The PDK used here is ASAP7 with modified .lib files: the timing, capacitance and power values were changed, while the .lef, .gds and wire RC files are unchanged. All results below are for the modified .lib, and differ from what the original PDK gives.

--- src/rtl/lockin_photon_counter.sv ---
// Lock-in photon counter: drives the light-source modulation and bins PMT pulse
// edges per channel into light-on (add) and light-off (subtract) counts per window.
module lockin_photon_counter #(
  parameter int NUM_CH          = 2,
  parameter int CNT_W           = 32,
  parameter int MOD_HALF_PERIOD = 500000,
  parameter int INT_PERIODS     = 500,
  parameter int BLANK_CYCLES    = 16,
  parameter int SYNC_STAGES     = 2
) (
  input  logic                        clock_50_mhz,
  input  logic                        reset_n,
  input  logic [NUM_CH-1:0]           pmt_in,
  input  logic                        enable,
  output logic                        light_source_pin,
  output logic                        result_valid,
  input  logic                        result_ready,
  output logic [NUM_CH*CNT_W-1:0]     add_count,
  output logic [NUM_CH*CNT_W-1:0]     subtract_count,
  output logic [NUM_CH*(CNT_W+1)-1:0] signed_diff,
  output logic [NUM_CH-1:0]           overflow,
  output logic                        overrun,
  output logic [15:0]                 frame_count
);

  localparam int TIMER_W  = $clog2(MOD_HALF_PERIOD);
  localparam int PERIOD_W = (INT_PERIODS > 1) ? $clog2(INT_PERIODS) : 1;

  localparam logic [TIMER_W-1:0]  TIMER_LAST  = TIMER_W'(MOD_HALF_PERIOD - 1);
  localparam logic [TIMER_W-1:0]  BLANK_END   = TIMER_W'(BLANK_CYCLES);
  localparam logic [PERIOD_W-1:0] PERIOD_LAST = PERIOD_W'(INT_PERIODS - 1);
  localparam logic [CNT_W-1:0]    CNT_MAX     = '1;

  typedef enum logic {
    IDLE,
    RUN
  } state_t;

  state_t              state_reg;
  logic [TIMER_W-1:0]  timer_reg;
  logic [PERIOD_W-1:0] period_reg;
  logic                light_reg;
  logic                valid_reg;
  logic                overrun_reg;
  logic [15:0]         frame_reg;

  logic running;
  logic window_end;
  logic blanked;

  // Dropping enable takes effect on the same cycle, so a window that ends while
  // enable is low is discarded together with the partial counts.
  assign running    = (state_reg == RUN) && enable;
  assign window_end = running && !light_reg && (timer_reg == TIMER_LAST) &&
                      (period_reg == PERIOD_LAST);
  assign blanked    = (timer_reg < BLANK_END);

  always_ff @(posedge clock_50_mhz or negedge reset_n) begin
    if (!reset_n) begin
      state_reg   <= IDLE;
      timer_reg   <= '0;
      period_reg  <= '0;
      light_reg   <= 1'b0;
      valid_reg   <= 1'b0;
      overrun_reg <= 1'b0;
      frame_reg   <= '0;
    end else begin
      overrun_reg <= 1'b0;
      if (valid_reg && result_ready) begin
        valid_reg <= 1'b0;
      end
      case (state_reg)
        IDLE: begin
          timer_reg  <= '0;
          period_reg <= '0;
          light_reg  <= 1'b0;
          if (enable) begin
            state_reg <= RUN;
            light_reg <= 1'b1;
          end
        end
        RUN: begin
          if (!enable) begin
            state_reg  <= IDLE;
            timer_reg  <= '0;
            period_reg <= '0;
            light_reg  <= 1'b0;
          end else begin
            if (timer_reg == TIMER_LAST) begin
              timer_reg <= '0;
              light_reg <= ~light_reg;
              if (!light_reg) begin
                period_reg <= window_end ? '0 : period_reg + PERIOD_W'(1);
              end
            end else begin
              timer_reg <= timer_reg + TIMER_W'(1);
            end
            if (window_end) begin
              // A same-cycle handshake consumes the old result, so no overrun.
              valid_reg   <= 1'b1;
              overrun_reg <= valid_reg && !result_ready;
              frame_reg   <= frame_reg + 16'd1;
            end
          end
        end
        default: state_reg <= IDLE;
      endcase
    end
  end

  assign light_source_pin = light_reg;
  assign result_valid     = valid_reg;
  assign overrun          = overrun_reg;
  assign frame_count      = frame_reg;

  for (genvar gi = 0; gi < NUM_CH; gi++) begin : g_ch
    logic [SYNC_STAGES-1:0] sync_reg;
    logic                   prev_reg;
    logic                   edge_reg;
    logic [CNT_W-1:0]       add_reg;
    logic [CNT_W-1:0]       add_next;
    logic [CNT_W-1:0]       sub_reg;
    logic [CNT_W-1:0]       sub_next;
    logic                   ovf_reg;
    logic                   ovf_next;
    logic [CNT_W-1:0]       add_out_reg;
    logic [CNT_W-1:0]       sub_out_reg;
    logic [CNT_W:0]         diff_out_reg;
    logic                   ovf_out_reg;

    always_ff @(posedge clock_50_mhz or negedge reset_n) begin
      if (!reset_n) begin
        sync_reg <= '0;
        prev_reg <= 1'b0;
        edge_reg <= 1'b0;
      end else begin
        sync_reg <= {sync_reg[SYNC_STAGES-2:0], pmt_in[gi]};
        prev_reg <= sync_reg[SYNC_STAGES-1];
        edge_reg <= sync_reg[SYNC_STAGES-1] & ~prev_reg;
      end
    end

    always_comb begin
      add_next = add_reg;
      sub_next = sub_reg;
      ovf_next = ovf_reg;
      if (running && edge_reg && !blanked) begin
        if (light_reg) begin
          if (add_reg == CNT_MAX) begin
            ovf_next = 1'b1;
          end else begin
            add_next = add_reg + CNT_W'(1);
          end
        end else begin
          if (sub_reg == CNT_MAX) begin
            ovf_next = 1'b1;
          end else begin
            sub_next = sub_reg + CNT_W'(1);
          end
        end
      end
    end

    always_ff @(posedge clock_50_mhz or negedge reset_n) begin
      if (!reset_n) begin
        add_reg <= '0;
        sub_reg <= '0;
        ovf_reg <= 1'b0;
      end else if (!running || window_end) begin
        add_reg <= '0;
        sub_reg <= '0;
        ovf_reg <= 1'b0;
      end else begin
        add_reg <= add_next;
        sub_reg <= sub_next;
        ovf_reg <= ovf_next;
      end
    end

    // Publishing the _next values keeps an edge on the closing cycle in this window.
    always_ff @(posedge clock_50_mhz or negedge reset_n) begin
      if (!reset_n) begin
        add_out_reg  <= '0;
        sub_out_reg  <= '0;
        diff_out_reg <= '0;
        ovf_out_reg  <= 1'b0;
      end else if (window_end) begin
        add_out_reg  <= add_next;
        sub_out_reg  <= sub_next;
        diff_out_reg <= {1'b0, add_next} - {1'b0, sub_next};
        ovf_out_reg  <= ovf_next;
      end
    end

    assign add_count[gi*CNT_W +: CNT_W]           = add_out_reg;
    assign subtract_count[gi*CNT_W +: CNT_W]      = sub_out_reg;
    assign signed_diff[gi*(CNT_W+1) +: (CNT_W+1)] = diff_out_reg;
    assign overflow[gi]                           = ovf_out_reg;
  end

endmodule

--- config.mk ---
export PLATFORM = asap7
export DESIGN_NAME = lockin_photon_counter
export DESIGN_NICKNAME = d
export VERILOG_FILES = /design/src/rtl/lockin_photon_counter.sv
export SDC_FILE = /design/constraint.sdc
export NUM_CORES = 1
export LEC_CHECK = 0
export ABC_AREA = 1
export CORE_MARGIN = 1.2
export CORE_UTILIZATION = 58
export CORNER = TC
export CTS_CLUSTER_DIAMETER = 30
export CTS_CLUSTER_SIZE = 14
export DETAILED_ROUTE_END_ITERATION = 10
export DONT_BUFFER_PORTS = 1
export PLACE_DENSITY_LB_ADDON = 0.3
export RECOVER_POWER = 100
export SYNTH_ARGS = -nofsm -noshare
export SYNTH_HDL_FRONTEND = slang
export SYNTH_SLANG_ARGS = --single-unit
export TC_NLDM_LIB_FILES = /design/modified/asap7sc7p5t_AO_RVT_TT_nldm_211120.lib /design/modified/asap7sc7p5t_INVBUF_RVT_TT_nldm_220122.lib /design/modified/asap7sc7p5t_OA_RVT_TT_nldm_211120.lib /design/modified/asap7sc7p5t_SIMPLE_RVT_TT_nldm_211120.lib /design/modified/asap7sc7p5t_SEQ_RVT_TT_nldm_220123.lib
--- constraint.sdc ---
# times in ps, capacitances in fF
create_clock -name clock_50_mhz -period 420 [get_ports clock_50_mhz]
set_clock_uncertainty 5 [all_clocks]
set_input_delay 63 -clock clock_50_mhz [delete_from_list [all_inputs] [get_ports clock_50_mhz]]
set_output_delay 63 -clock clock_50_mhz [all_outputs]
set_load 5 [all_outputs]
--- asap7_excerpts/config.mk ---
# Some lines of asap7/config.mk
# A value set with ?= is a default, which the design's own settings replace.
export DONT_USE_CELLS          = *x1p*_ASAP7* *xp*_ASAP7*
export DONT_USE_CELLS          += SDF* ICG*
export IO_PLACER_H             ?= M4
export IO_PLACER_V             ?= M5
export PLACE_DENSITY ?= 0.60
export MIN_ROUTING_LAYER       ?= M2
export MIN_CLK_ROUTING_LAYER   ?= M4
export MAX_ROUTING_LAYER       ?= M7
--- asap7_excerpts/tech.lef ---
# Some lines of asap7/lef/asap7_tech_1x_201209.lef
LAYER M1
  TYPE ROUTING ;
  DIRECTION VERTICAL ;
  PITCH 0.036 ;
  WIDTH 0.018 ;
END M1
LAYER M2
  TYPE ROUTING ;
  DIRECTION HORIZONTAL ;
  WIDTH 0.018 ;
  PITCH 0.045 0.036 ;
END M2
LAYER M3
  TYPE ROUTING ;
  DIRECTION VERTICAL ;
  PITCH 0.036 ;
  WIDTH 0.018 ;
END M3
LAYER M4
  TYPE ROUTING ;
  DIRECTION HORIZONTAL ;
  PITCH 0.048 ;
  WIDTH 0.024 ;
END M4
LAYER M5
  TYPE ROUTING ;
  DIRECTION VERTICAL ;
  PITCH 0.048 ;
  WIDTH 0.024 ;
END M5
LAYER M6
  TYPE ROUTING ;
  DIRECTION HORIZONTAL ;
  PITCH 0.064 ;
  WIDTH 0.032 ;
END M6
LAYER M7
  TYPE ROUTING ;
  DIRECTION VERTICAL ;
  PITCH 0.064 ;
  WIDTH 0.032 ;
  TYPE ROUTING ;
  DIRECTION VERTICAL ;
END M7
# Some lines of asap7/lef/asap7sc7p5t_28_R_1x_220121a.lef
SITE asap7sc7p5t
  CLASS CORE ;
  SIZE 0.054 BY 0.270 ;
END asap7sc7p5t
--- asap7_excerpts/setRC.tcl ---
# Some lines of asap7/setRC.tcl
# kohm/um and fF/um, for estimates until the routed wires are extracted.
set_layer_rc -layer M2 -resistance 4.62311E-02 -capacitance 1.84542E-01
set_layer_rc -layer M3 -resistance 3.63251E-02 -capacitance 1.53955E-01
set_layer_rc -layer M4 -resistance 2.03083E-02 -capacitance 1.89434E-01
set_layer_rc -layer M5 -resistance 1.93005E-02 -capacitance 1.71593E-01
set_layer_rc -layer M6 -resistance 1.18619E-02 -capacitance 1.76146E-01
set_layer_rc -layer M7 -resistance 1.25311E-02 -capacitance 1.47030E-01
set_wire_rc -signal -resistance 3.23151E-02 -capacitance 1.73323E-01
set_wire_rc -clock -resistance 5.13971E-02 -capacitance 1.44549E-01
--- asap7_excerpts/modified/cells.lib ---
/* modified .lib: these are not the original PDK's values */
/* Excerpt of the modified library that the flow read. It holds, for a selection of cell families,
   the type with the most instances after synthesis. It also covers part of the worst setup path
   after synthesis. Some of that path's arcs have their delay table, with only the index points near
   the path's slews and loads. Where several tables fit an arc's edges, the slowest sets its delay;
   tables that set no delay on this path are left out. The other tables are samples, cut to their
   first index points. All files have the units and conditions of the first. Other cells, attributes
   and tables are omitted. */
/* /design/modified/asap7sc7p5t_AO_RVT_TT_nldm_211120.lib (modified) */
library (asap7sc7p5t_AO_RVT_TT_nldm_211120) {
  delay_model : table_lookup;
  capacitive_load_unit (1,ff);
  leakage_power_unit : "1pW";
  time_unit : "1ps";
  voltage_unit : "1V";
  nom_voltage : 0.7;
  lu_table_template (delay_template_7x7_x1) {
    variable_1 : input_net_transition;
    variable_2 : total_output_net_capacitance;
  }
  cell (AO21x1_ASAP7_75t_R) {
    area : 0.08748;
    leakage_power () {
      value : 106.773;
    }
    pin (Y) {
      direction : output;
      function : "(A1 * A2) + (B)";
      timing () {
        related_pin : "A1";
        timing_sense : positive_unate;
        timing_type : combinational;
        cell_rise (delay_template_7x7_x1) {
          index_1 ("5, 10");
          index_2 ("0.72, 1.44");
          values ( \
            "16.3236, 19.5276", \
            "17.4083, 20.6107" \
          );
        }
      }
    }
    pin (A1) {
      direction : input;
      capacitance : 0.505983;
      rise_capacitance : 0.505983;
      fall_capacitance : 0.498206;
    }
    pin (A2) {
      direction : input;
      capacitance : 0.518718;
      rise_capacitance : 0.518718;
      fall_capacitance : 0.518345;
    }
    pin (B) {
      direction : input;
      capacitance : 0.519371;
      rise_capacitance : 0.513704;
      fall_capacitance : 0.519371;
    }
  }
}
/* /design/modified/asap7sc7p5t_INVBUF_RVT_TT_nldm_220122.lib (modified) */
library (asap7sc7p5t_INVBUF_RVT_TT_nldm_211120) {
  lu_table_template (delay_template_7x7_x1) {
    variable_1 : input_net_transition;
    variable_2 : total_output_net_capacitance;
  }
  cell (BUFx2_ASAP7_75t_R) {
    area : 0.0729;
    leakage_power () {
      value : 181.447;
    }
    pin (Y) {
      direction : output;
      function : "A";
      timing () {
        related_pin : "A";
        timing_sense : positive_unate;
        timing_type : combinational;
        cell_rise (delay_template_7x7_x1) {
          index_1 ("5, 10");
          index_2 ("1.44, 2.88");
          values ( \
            "19.5386, 23.364", \
            "21.5895, 25.3346" \
          );
        }
      }
    }
    pin (A) {
      direction : input;
      capacitance : 0.395366;
      rise_capacitance : 0.395366;
      fall_capacitance : 0.39533;
    }
  }
  cell (INVx1_ASAP7_75t_R) {
    area : 0.04374;
    leakage_power () {
      value : 60.3674;
    }
    pin (Y) {
      direction : output;
      function : "!A";
      timing () {
        related_pin : "A";
        timing_sense : negative_unate;
        timing_type : combinational;
        cell_rise (delay_template_7x7_x1) {
          index_1 ("10, 20, 40");
          index_2 ("0.72, 1.44, 2.88");
          values ( \
            "8.35139, 11.1513, 16.6204", \
            "11.1295, 14.6579, 20.318", \
            "15.0623, 19.8707, 27.1067" \
          );
        }
      }
    }
    pin (A) {
      direction : input;
      capacitance : 0.595131;
      rise_capacitance : 0.595131;
      fall_capacitance : 0.594861;
    }
  }
}
/* /design/modified/asap7sc7p5t_OA_RVT_TT_nldm_211120.lib (modified) */
library (asap7sc7p5t_OA_RVT_TT_nldm_211120) {
  lu_table_template (delay_template_7x7_x1) {
    variable_1 : input_net_transition;
    variable_2 : total_output_net_capacitance;
  }
  cell (OAI21x1_ASAP7_75t_R) {
    area : 0.11664;
    leakage_power () {
      value : 159.697;
    }
    pin (Y) {
      direction : output;
      function : "(!A1 * !A2) + (!B)";
      timing () {
        related_pin : "A2";
        timing_sense : negative_unate;
        timing_type : combinational;
        cell_fall (delay_template_7x7_x1) {
          index_1 ("5, 10, 20");
          index_2 ("1.44, 2.88, 5.76");
          values ( \
            "8.52329, 12.0329, 18.9965", \
            "9.56921, 13.0977, 20.0699", \
            "11.4734, 15.1745, 22.1462" \
          );
        }
      }
    }
    pin (A1) {
      direction : input;
      capacitance : 1.00116;
      rise_capacitance : 1.00116;
      fall_capacitance : 0.987345;
    }
    pin (A2) {
      direction : input;
      capacitance : 0.857247;
      rise_capacitance : 0.857247;
      fall_capacitance : 0.85718;
    }
    pin (B) {
      direction : input;
      capacitance : 1.12562;
      rise_capacitance : 1.1237;
      fall_capacitance : 1.12562;
    }
  }
}
/* /design/modified/asap7sc7p5t_SIMPLE_RVT_TT_nldm_211120.lib (modified) */
library (asap7sc7p5t_SIMPLE_RVT_TT_nldm_211120) {
  lu_table_template (delay_template_7x7_x1) {
    variable_1 : input_net_transition;
    variable_2 : total_output_net_capacitance;
  }
  power_lut_template (power_template_7x7_x1) {
    variable_1 : input_transition_time;
    variable_2 : total_output_net_capacitance;
  }
  cell (AND2x2_ASAP7_75t_R) {
    area : 0.08748;
    leakage_power () {
      value : 154.28;
    }
    pin (Y) {
      direction : output;
      function : "(A * B)";
      timing () {
        related_pin : "A";
        timing_sense : positive_unate;
        timing_type : combinational;
        cell_fall (delay_template_7x7_x1) {
          index_1 ("10, 20, 40");
          index_2 ("2.88, 5.76, 11.52");
          values ( \
            "18.7153, 22.6464, 30.0015", \
            "21.3986, 25.3564, 32.6655", \
            "26.4463, 30.443, 37.7669" \
          );
        }
      }
      internal_power () {
        related_pin : "B";
        rise_power (power_template_7x7_x1) {
          index_1 ("5, 10, 20");
          index_2 ("1.44, 2.88, 5.76");
          values ( \
            "0.138327, 0.144589, 0.151001", \
            "0.135655, 0.141848, 0.148408", \
            "0.130842, 0.134437, 0.140157" \
          );
        }
      }
    }
    pin (A) {
      direction : input;
      capacitance : 0.391494;
      rise_capacitance : 0.391494;
      fall_capacitance : 0.380783;
    }
    pin (B) {
      direction : input;
      capacitance : 0.426321;
      rise_capacitance : 0.42608;
      fall_capacitance : 0.426321;
    }
  }
  cell (FAx1_ASAP7_75t_R) {
    area : 0.20412;
    pin (CON) {
      direction : output;
      function : "(!A * !B) + (!A * !CI) + (!B * !CI)";
      timing () {
        related_pin : "CI";
        timing_sense : negative_unate;
        timing_type : combinational;
        when : "(A * !B)";
        cell_fall (delay_template_7x7_x1) {
          index_1 ("5, 10, 20, 40");
          index_2 ("0.72, 1.44");
          values ( \
            "12.1401, 15.816", \
            "13.5717, 17.2583", \
            "16.2414, 19.9512", \
            "21.0198, 25.5239" \
          );
        }
      }
    }
    pin (SN) {
      direction : output;
      function : "(A * B * !CI) + (A * !B * CI) + (!A * B * CI) + (!A * !B * !CI)";
    }
    pin (A) {
      direction : input;
      capacitance : 1.51638;
      rise_capacitance : 1.51333;
      fall_capacitance : 1.51638;
    }
    pin (B) {
      direction : input;
      capacitance : 1.65727;
      rise_capacitance : 1.65656;
      fall_capacitance : 1.65727;
    }
    pin (CI) {
      direction : input;
      capacitance : 1.2404;
      rise_capacitance : 1.23861;
      fall_capacitance : 1.2404;
    }
  }
  cell (MAJx2_ASAP7_75t_R) {
    area : 0.13122;
    leakage_power () {
      value : 178.943;
    }
    pin (Y) {
      direction : output;
      function : "(A * B) + (A * C) + (B * C)";
    }
    pin (A) {
      direction : input;
      capacitance : 0.496023;
      rise_capacitance : 0.495721;
      fall_capacitance : 0.496023;
    }
    pin (B) {
      direction : input;
      capacitance : 0.935999;
      rise_capacitance : 0.928579;
      fall_capacitance : 0.935999;
    }
    pin (C) {
      direction : input;
      capacitance : 0.795978;
      rise_capacitance : 0.795978;
      fall_capacitance : 0.795288;
    }
  }
  cell (NAND2x1_ASAP7_75t_R) {
    area : 0.08748;
    leakage_power () {
      value : 83.9367;
    }
    pin (Y) {
      direction : output;
      function : "(!A) + (!B)";
      timing () {
        related_pin : "A";
        timing_sense : negative_unate;
        timing_type : combinational;
        cell_rise (delay_template_7x7_x1) {
          index_1 ("10, 20, 40");
          index_2 ("1.44, 2.88, 5.76");
          values ( \
            "14.6994, 20.2887, 31.4147", \
            "18.1919, 23.8505, 34.9759", \
            "24.5607, 31.1808, 42.41" \
          );
        }
      }
    }
    pin (A) {
      direction : input;
      capacitance : 0.940674;
      rise_capacitance : 0.940674;
      fall_capacitance : 0.906272;
    }
    pin (B) {
      direction : input;
      capacitance : 0.940814;
      rise_capacitance : 0.939401;
      fall_capacitance : 0.940814;
    }
  }
  cell (NOR2x1_ASAP7_75t_R) {
    area : 0.08748;
    leakage_power () {
      value : 68.9328;
    }
    pin (Y) {
      direction : output;
      function : "(!A * !B)";
      internal_power () {
        related_pin : "B";
        rise_power (power_template_7x7_x1) {
          index_1 ("5, 10, 20");
          index_2 ("0.72, 1.44, 2.88");
          values ( \
            "0.143691, 0.146507, 0.148531", \
            "0.139135, 0.143469, 0.144671", \
            "0.136008, 0.138317, 0.140882" \
          );
        }
      }
    }
    pin (A) {
      direction : input;
      capacitance : 0.851156;
      rise_capacitance : 0.819182;
      fall_capacitance : 0.851156;
    }
    pin (B) {
      direction : input;
      capacitance : 0.864603;
      rise_capacitance : 0.864603;
      fall_capacitance : 0.862503;
    }
  }
  cell (NOR2x2_ASAP7_75t_R) {
    area : 0.1458;
    pin (Y) {
      direction : output;
      function : "(!A * !B)";
      timing () {
        related_pin : "A";
        timing_sense : negative_unate;
        timing_type : combinational;
        cell_fall (delay_template_7x7_x1) {
          index_1 ("20, 40, 80");
          index_2 ("1.44, 2.88, 5.76");
          values ( \
            "12.092, 14.6191, 18.9262", \
            "16.0672, 19.5002, 24.9145", \
            "21.6128, 26.0442, 33.5849" \
          );
        }
      }
    }
    pin (A) {
      direction : input;
      capacitance : 1.64117;
      rise_capacitance : 1.58324;
      fall_capacitance : 1.64117;
    }
    pin (B) {
      direction : input;
      capacitance : 1.74321;
      rise_capacitance : 1.74321;
      fall_capacitance : 1.73699;
    }
  }
  cell (OR3x1_ASAP7_75t_R) {
    area : 0.08748;
    leakage_power () {
      value : 108.665;
    }
    pin (Y) {
      direction : output;
      function : "(A) + (B) + (C)";
      timing () {
        related_pin : "A";
        timing_sense : positive_unate;
        timing_type : combinational;
        cell_rise (delay_template_7x7_x1) {
          index_1 ("5, 10");
          index_2 ("0.72, 1.44, 2.88");
          values ( \
            "15.9656, 19.638, 26.6168", \
            "17.9765, 21.6419, 28.6318" \
          );
        }
      }
    }
    pin (A) {
      direction : input;
      capacitance : 0.556018;
      rise_capacitance : 0.556018;
      fall_capacitance : 0.554047;
    }
    pin (B) {
      direction : input;
      capacitance : 0.519878;
      rise_capacitance : 0.509238;
      fall_capacitance : 0.519878;
    }
    pin (C) {
      direction : input;
      capacitance : 0.520147;
      rise_capacitance : 0.508515;
      fall_capacitance : 0.520147;
    }
  }
  cell (TIEHIx1_ASAP7_75t_R) {
    area : 0.04374;
    leakage_power () {
      value : 1.26264;
    }
    pin (H) {
      direction : output;
      function : "1";
    }
  }
  cell (XOR2x2_ASAP7_75t_R) {
    area : 0.16038;
    leakage_power () {
      value : 217.758;
    }
    pin (Y) {
      direction : output;
      function : "(A * !B) + (!A * B)";
      timing () {
        related_pin : "A";
        timing_sense : negative_unate;
        timing_type : combinational;
        when : "B";
        cell_rise (delay_template_7x7_x1) {
          index_1 ("10, 20, 40");
          index_2 ("1.44, 2.88, 5.76");
          values ( \
            "35.488, 39.4832, 46.3307", \
            "38.9068, 42.8593, 49.6951", \
            "44.3473, 48.3393, 55.1801" \
          );
        }
      }
    }
    pin (A) {
      direction : input;
      capacitance : 0.976087;
      rise_capacitance : 0.889496;
      fall_capacitance : 0.976087;
    }
    pin (B) {
      direction : input;
      capacitance : 1.03035;
      rise_capacitance : 1.03035;
      fall_capacitance : 1.0222;
    }
  }
}
/* /design/modified/asap7sc7p5t_SEQ_RVT_TT_nldm_220123.lib (modified) */
library (asap7sc7p5t_SEQ_RVT_TT_nldm_220123) {
  lu_table_template (delay_template_7x7) {
    variable_1 : input_net_transition;
    variable_2 : total_output_net_capacitance;
  }
  power_lut_template (passive_power_template_7x1) {
    variable_1 : input_transition_time;
  }
  cell (DFFASRHQNx1_ASAP7_75t_R) {
    area : 0.37908;
    leakage_power () {
      value : 262.585;
    }
    pin (QN) {
      direction : output;
      function : "IQN";
      timing () {
        related_pin : "CLK";
        timing_sense : non_unate;
        timing_type : rising_edge;
        cell_rise (delay_template_7x7) {
          index_1 ("5, 10, 20");
          index_2 ("2.88, 5.76");
          values ( \
            "61.7515, 75.1533", \
            "63.3939, 76.7965", \
            "66.5892, 79.9871" \
          );
        }
      }
    }
    pin (CLK) {
      direction : input;
      capacitance : 0.476786;
      rise_capacitance : 0.476786;
      fall_capacitance : 0.474929;
      internal_power () {
        when : "(!D * !RESETN * !SETN * !QN)";
        rise_power (passive_power_template_7x1) {
          index_1 ("5, 10, 20");
          values ( \
            "0.173559, 0.17167, 0.168498" \
          );
        }
      }
    }
    pin (D) {
      direction : input;
      capacitance : 0.578529;
      rise_capacitance : 0.578529;
      fall_capacitance : 0.575518;
    }
    pin (RESETN) {
      direction : input;
      capacitance : 0.761984;
      rise_capacitance : 0.761984;
      fall_capacitance : 0.759444;
    }
    pin (SETN) {
      direction : input;
      capacitance : 1.11183;
      rise_capacitance : 1.10956;
      fall_capacitance : 1.11183;
    }
    ff (IQN,IQNN) {
      clear : "!SETN";
      clocked_on : "CLK";
      next_state : "!D";
      preset : "!RESETN";
    }
  }
}
(results with the modified .lib)
==> The excerpt's cells in the synthesized netlist <==
{ "synth_cells_by_type": {"columns": ["lib_cell", "n", "area_um2"], "rows": [
  ["INVx1", 562, 24.582],
  ["NOR2x1", 527, 46.102],
  ["DFFASRHQNx1", 382, 144.809],
  ["AND2x2", 316, 27.644],
  ["NAND2x1", 291, 25.457],
  ["OAI21x1", 226, 26.361],
  ["AO21x1", 216, 18.896],
  ["BUFx2", 101, 7.363],
  ["XOR2x2", 55, 8.821],
  ["NOR2x2", 26, 3.791],
  ["OR3x1", 7, 0.612],
  ["MAJx2", 6, 0.787],
  ["FAx1", 2, 0.408],
  ["TIEHIx1", 1, 0.044],
  ["other types (31)", 693, 77.289],
  ["all cells", 3411, 412.964]
]} }

==> Worst setup path after synthesis, arc by arc <==
OpenSTA, ideal clock, no wires.
{ "synth_launch": {"kind": "register -> register", "launch_clock_arrival_ps": 0.0} }
{ "synth_path_arcs": {"columns": ["lib_cell", "pins", "edges", "in_slew_ps", "fanout", "load_cap_fF", "arc_delay_ps", "t_out_ps"], "rows": [
  ["DFFASRHQNx1", "CLK to QN", "rise to rise", 0.0, 4, 2.89, 60.2, 60.2],
  ["NOR2x1", "A to Y", "rise to fall", 37.5, 7, 4.64, 29.5, 89.6],
  ["NAND2x1", "A to Y", "fall to rise", 36.1, 3, 3.63, 32.7, 122.3],
  ["NOR2x2", "A to Y", "rise to fall", 41.3, 6, 3.65, 21.2, 143.5],
  ["AND2x2", "A to Y", "fall to fall", 22.1, 4, 4.15, 23.7, 167.1],
  ["NAND2x2", "A to Y", "fall to rise", 14.1, 9, 7.15, 24.4, 191.6],
  ["NAND2x2", "A to Y", "rise to fall", 37.4, 6, 5.60, 20.1, 211.6],
  ["XOR2x2", "A to Y", "fall to rise", 23.6, 4, 2.69, 43.3, 254.9],
  ["NOR2x1", "A to Y", "rise to fall", 19.2, 2, 1.46, 14.4, 269.3],
  ["INVx1", "A to Y", "fall to rise", 15.3, 1, 1.24, 12.1, 281.5],
  ["FAx1", "CI to CON", "rise to fall", 14.6, 1, 0.59, 14.2, 295.6],
  ["INVx1", "A to Y", "fall to rise", 21.2, 3, 2.36, 18.7, 314.3],
  ["AND2x2", "A to Y", "rise to rise", 24.3, 1, 0.86, 16.9, 331.2],
  ["OAI21x1", "A2 to Y", "rise to fall", 7.2, 2, 1.74, 9.7, 340.9],
  ["OAI21x1", "A2 to Y", "fall to rise", 14.4, 3, 1.71, 14.2, 355.2],
  ["AND2x2", "B to Y", "rise to rise", 20.2, 2, 1.72, 18.6, 373.8],
  ["NOR2x1", "B to Y", "rise to fall", 9.8, 2, 1.83, 11.4, 385.2],
  ["OAI21x1", "A2 to Y", "fall to rise", 17.4, 1, 1.00, 12.5, 397.7],
  ["XNOR2x2", "B to Y", "rise to fall", 15.7, 1, 0.86, 37.4, 435.1],
  ["OAI21x1", "A2 to Y", "fall to rise", 10.6, 1, 0.58, 9.6, 444.7]
]} }
{ "synth_capture": {"t_arrival_ps": 444.7, "t_required_ps": 389.4, "setup_slack_ps": -55.3} }

(results with the modified .lib)
==> metrics.md <==
| Metric | Value |
|---|---|
| Largest net degree at the start of global routing | `64` |
| Critical path required time | `between 500 and 600 ps` |
| Final worst-path cycle share | `111%` |
| Avg Cell Area, Syn | `0.121 um^2` |
| Number of buffer and inverter stages on the critical path | `4` |
| Slowest CP cell | `DFFASRHQNx1_ASAP7_75t_R` |
| Startpoint kind of the worst setup timing path | `flip-flop` |
| Library cell with the largest summed area after synthesis | `DFFASRHQNx1_ASAP7_75t_R` |
| Critical Path End Type | `flip-flop` |
| Last weighted congestion value of the routability-driven placer | `0.655` |
| Area taken by flip-flops and latches | `145 um^2` |
| Detailed router's first-iteration violation count | `approximately 600` |
| Via Count | `about 33k` |
| CP dominant cell by count | `NOR2x2_ASAP7_75t_R` |
| Global route overflow | `0` |
| Number of buffers between clock root and the deepest sink | `3` |
| First-pass GRT wire length | `15800 um` |
| Residual DRC count | `0` |
| Overall Global Routing Usage | `14.5%` |
| Width of the die | `29.1 um` |
| Clock-pin slew reported for the worst setup and hold paths after clock tree synthesis | `approximately 16 ps` |
| Area of all placed cells without fillers | `a little over 500 um^2` |
| Yosys Warn Count | `1` |
| Run status | `finished with violations` |
| Ant diodes | `0` |
| M4 routed wirelength | `approximately 1000 um` |
| Share of the synthesized area in compound gates (AO/OA/AOI/OAI) | `16.2%` |
| Footprint of the multi-input gates | `241 um^2` |
| Top cell family by delay on the critical path | `simple AND/OR/NAND/NOR gates` |
| Fin. max-slew vios | `64` |
| GRT busiest layer | `M3` |
| Largest fanout of any net on the critical path | `15` |
| Antenna violation net count after detailed routing | `0` |
| Dominant cells by area after synthesis | `DFFASRHQNx1_ASAP7_75t_R 35%, NOR2x1_ASAP7_75t_R 11%, AND2x2_ASAP7_75t_R 6.7%, OAI21x1_ASAP7_75t_R 6.4%, AND3x1_ASAP7_75t_R 6.2%` |
| Register bit count reported by yosys | `382` |
| Number of global-route vias before repair | `29.3k` |
| Final worst path period need | `466 ps` |
| Instance area at placement | `489 um^2` |
| Synth Instances | `roughly 3.4k` |
| Worst min-delay path category | `primary input to flip-flop` |
| Area added between synthesis and finish | `24.6%` |
| Count of H-tree levels built during CTS | `1` |
| Clock tree from TritonCTS | `done` |
| Final setup viols | `77` |
| Cell breakdown of the critical path | `NAND2x1 -> NOR2x2 -> NAND2x2 -> OAI21x1 -> NOR2x2 -> INVx4 -> NOR2x2 -> INVx6 -> BUFx6f -> AND3x1 -> NOR2x1 -> NOR2x2 -> NAND2x2 -> NOR2x2 -> AOI21x1 -> BUFx6f -> NOR2x1 -> NOR2x1 -> AOI21x1 -> NOR2x1 -> OAI21x1` |
| Wl on M2 | `around 3200 um` |
| Detailed placement HPWL | `around 8500 um` |
| Die Outline Area | `846 um^2` |
| Kind of critical path | `flip-flop to flip-flop` |
| Final Hold Viols | `0` |
| Adder-cell share of the synthesized area | `less than 1%` |
| Flip-flop count of the largest register, all copies and words added | `66` |
| Sequential share of the synthesized area | `35.1%` |
| Die boundary height | `29.1 um` |
| Maximum cell stage delay along the critical path | `58 ps` |
| Total standard cell area after synthesis | `~410 um^2` |
| Post-Route WL | `10600 um` |
| # port buffers | `0` |
| Area share of the largest cell type after synthesis | `35.1%` |
| Xor/xnor cell area share of the yosys netlist | `3.16%` |
| Maximum VDD drop | `4580 uV` |
| Share of layout cells above drive strength 1 | `between 30% and 40%` |
| Worst EP arrival | `547 ps` |
| Sink Count | `around 380` |
| Leak Pwr | `607 nW` |
| I/O pin total | `221` |
| Tightest hold margin | `between 6 and 7 ps` |
| Ratio of routed vias to standard cells | `6.95` |
| M4 Track Usage GR | `2.35%` |
| Placeable core area | `about 700 um^2` |
| Area fraction in and, or, nand and nor cells after synthesis | `a little under two fifths` |
| Clock tree root buffer cell | `BUFx8_ASAP7_75t_R` |
| Count of nets after finishing | `4448` |
| Pre-Repair DR Iteration Count | `6` |
| Maximum clock frequency | `2150 MHz` |
| Failing checks | `max-slew violations, negative setup slack` |
| R2R Setup Slk | `-46 ps` |
| Combinational family with the most area after synthesis | `simple AND/OR/NAND/NOR gates` |
| Unrepaired setup endpoints after global routing | `true` |
| Max Cap Viol | `0` |
| Clock latency reported for the late side of the worst-skew pair | `113 ps` |
| Distinct cell type count after synthesis | `45` |
| Total number of placement rows | `98` |
| P per Cell Area | `roughly 2800 nW/um^2` |
| Clock buffer count from CTS | `31` |
| Wire length on M3 | `6070 um` |
| M2 usage in global routing | `29.3%` |
| Fill cell total of the finished layout | `around 3.6k` |
| Worst-margin pin slew | `376 ps` |
| Routing usage on M3 | `between 30% and 40%` |
| Average wire length per cell after detail routing | `2.26 um` |
| Worst Slack Setup Final | `-46.0 ps` |
| Worst slew margin relative to its limit | `-17.4%` |
| Starting density of the core | `58.6%` |
==> placed cells by master, fill, tap and decap left out, drive strengths merged, types with 3 or more instances in the layout <==
cell type	instances
AO21	216
OR5	4
AND5	8
AND2	317
MAJ	6
OA21	26
NOR3	41
AND4	40
NAND3	41
DFFASRHQN	382
OAI21	226
OR3	7
OR4	3
AO32	4
NAND2	308
BUF	764
TIEHI	382
AND3	296
INV	574
OAI22	10
NOR2	555
AOI21	138
XOR2	57
XNOR2	23
==> cells by family after synthesis <==
family / Yosys count
buffers and inverters: 694
adder cells (fa/ha/maj): 8
other: 1
AO/OA/AOI/OAI: 626
AND/OR/NAND/NOR: 1620
XOR/XNOR: 80
flip-flops: 382
==> area by class of cell <==
| cell class | count | area share [%] |
|---|---|---|
| clock buffer | 31 | 1.85 |
| clock inverter | 1 | 0.0623 |
| inverter | 574 | 5.00 |
| multi-input combinational | 2336 | 46.9 |
| sequential | 382 | 28.1 |
| tap | 246 | 1.39 |
| tie | 382 | 3.25 |
| timing repair buffer | 733 | 13.4 |
==> worst paths after layout <==
kind / startpoint / endpoint / cells past startpoint
max in group asynchronous: reset_n / g_ch[0].sub_out_reg[0]$_DFFE_PN0P_ / 3
setup / recovery: timer_reg[5]$_DFF_PN0_ / g_ch[1].diff_out_reg[27]$_DFFE_PN0P_ / 21
hold reg to reg: g_ch[0].sync_reg[0]$_DFF_PN0_ / g_ch[0].sync_reg[1]$_DFF_PN0_ / 1
min in group asynchronous: reset_n / g_ch[1].add_reg[26]$_DFF_PN0_ / 3
hold / removal: enable / timer_reg[4]$_DFF_PN0_ / 6
setup reg to reg: timer_reg[5]$_DFF_PN0_ / g_ch[1].diff_out_reg[27]$_DFFE_PN0P_ / 21
==> worst register-to-register path, stage by stage (launching register included) <==
cell	delay, ps
DFFASRHQNx1_ASAP7_75t_R	58
NAND2x1_ASAP7_75t_R	18
NOR2x2_ASAP7_75t_R	15
NAND2x2_ASAP7_75t_R	11
OAI21x1_ASAP7_75t_R	31
NOR2x2_ASAP7_75t_R	35
INVx4_ASAP7_75t_R	17
NOR2x2_ASAP7_75t_R	17
INVx6_ASAP7_75t_R	20
BUFx6f_ASAP7_75t_R	31
AND3x1_ASAP7_75t_R	21
NOR2x1_ASAP7_75t_R	14
NOR2x2_ASAP7_75t_R	20
NAND2x2_ASAP7_75t_R	19
NOR2x2_ASAP7_75t_R	19
AOI21x1_ASAP7_75t_R	18
BUFx6f_ASAP7_75t_R	23
NOR2x1_ASAP7_75t_R	10
NOR2x1_ASAP7_75t_R	10
AOI21x1_ASAP7_75t_R	13
NOR2x1_ASAP7_75t_R	10
OAI21x1_ASAP7_75t_R	10
==> where the power goes <==
| group | internal [mW] | switching (mW) |
|---|---|---|
| clock network | 0.549 | 0.377 |
| registers | 0.438 | 0.00252 |
| logic | 0.0147 | 0.0692 |
==> per-layer routing <==
metal  vias to the layer above  share of wire (%)
M7                           -                  0
M6                           0             0.0094
M5                           2                3.3
M4                         299                9.6
M3                        1992                 57
M2                       17941                 30
M1                       12345                  -
==> synthesized netlist by cell type (all sizes together) <==
master	number
MAJ	6
TIEHI	1
NAND3	41
INV	574
BUF	120
OR2	2
NOR2	553
OR5	4
OR4	3
NAND2	308
OA22	1
AND3	296
AOI21	138
OAI22	10
AND2	317
OR3	7
XOR2	57
OA21	26
NOR3	41
DFFASRHQN	382
OAI21	226
OA211	2
AOI211	2
FA	2
AND4	40
AO32	4
XNOR2	23
AO22	1
AND5	8
AO21	216
==> through the flow <==
stage	setup slack, ps	TNS (ps)	std cells	util (%)	total power [mW]
3_3_place_gp	-36.2	-1059	4573	69.4	0.532
2_1_floorplan	-52.5	-1613	3792	-	0.499
6_report	-46.0	-1813	4685	73.1	1.45
3_5_place_dp	-41.3	-1265	4573	69.4	0.533
4_1_cts	-37.0	-1424	4656	72.2	1.46
5_1_grt	-57.9	-2993	4685	73.1	1.49
==> what timing repair did <==
| action | 4_1_cts | 5_1_grt |
|---|---|---|
| endpoints found under the setup margin | 54 | 108 |
| hold endpoints to repair | 69 | 0 |
| pin swaps | 51 | 109 |
| hold buffers | 18 | 0 |
| setup buffers | 27 | 29 |
| gates cloned | 6 | 0 |
Note: power is estimated with default switching activity, not from simulation.
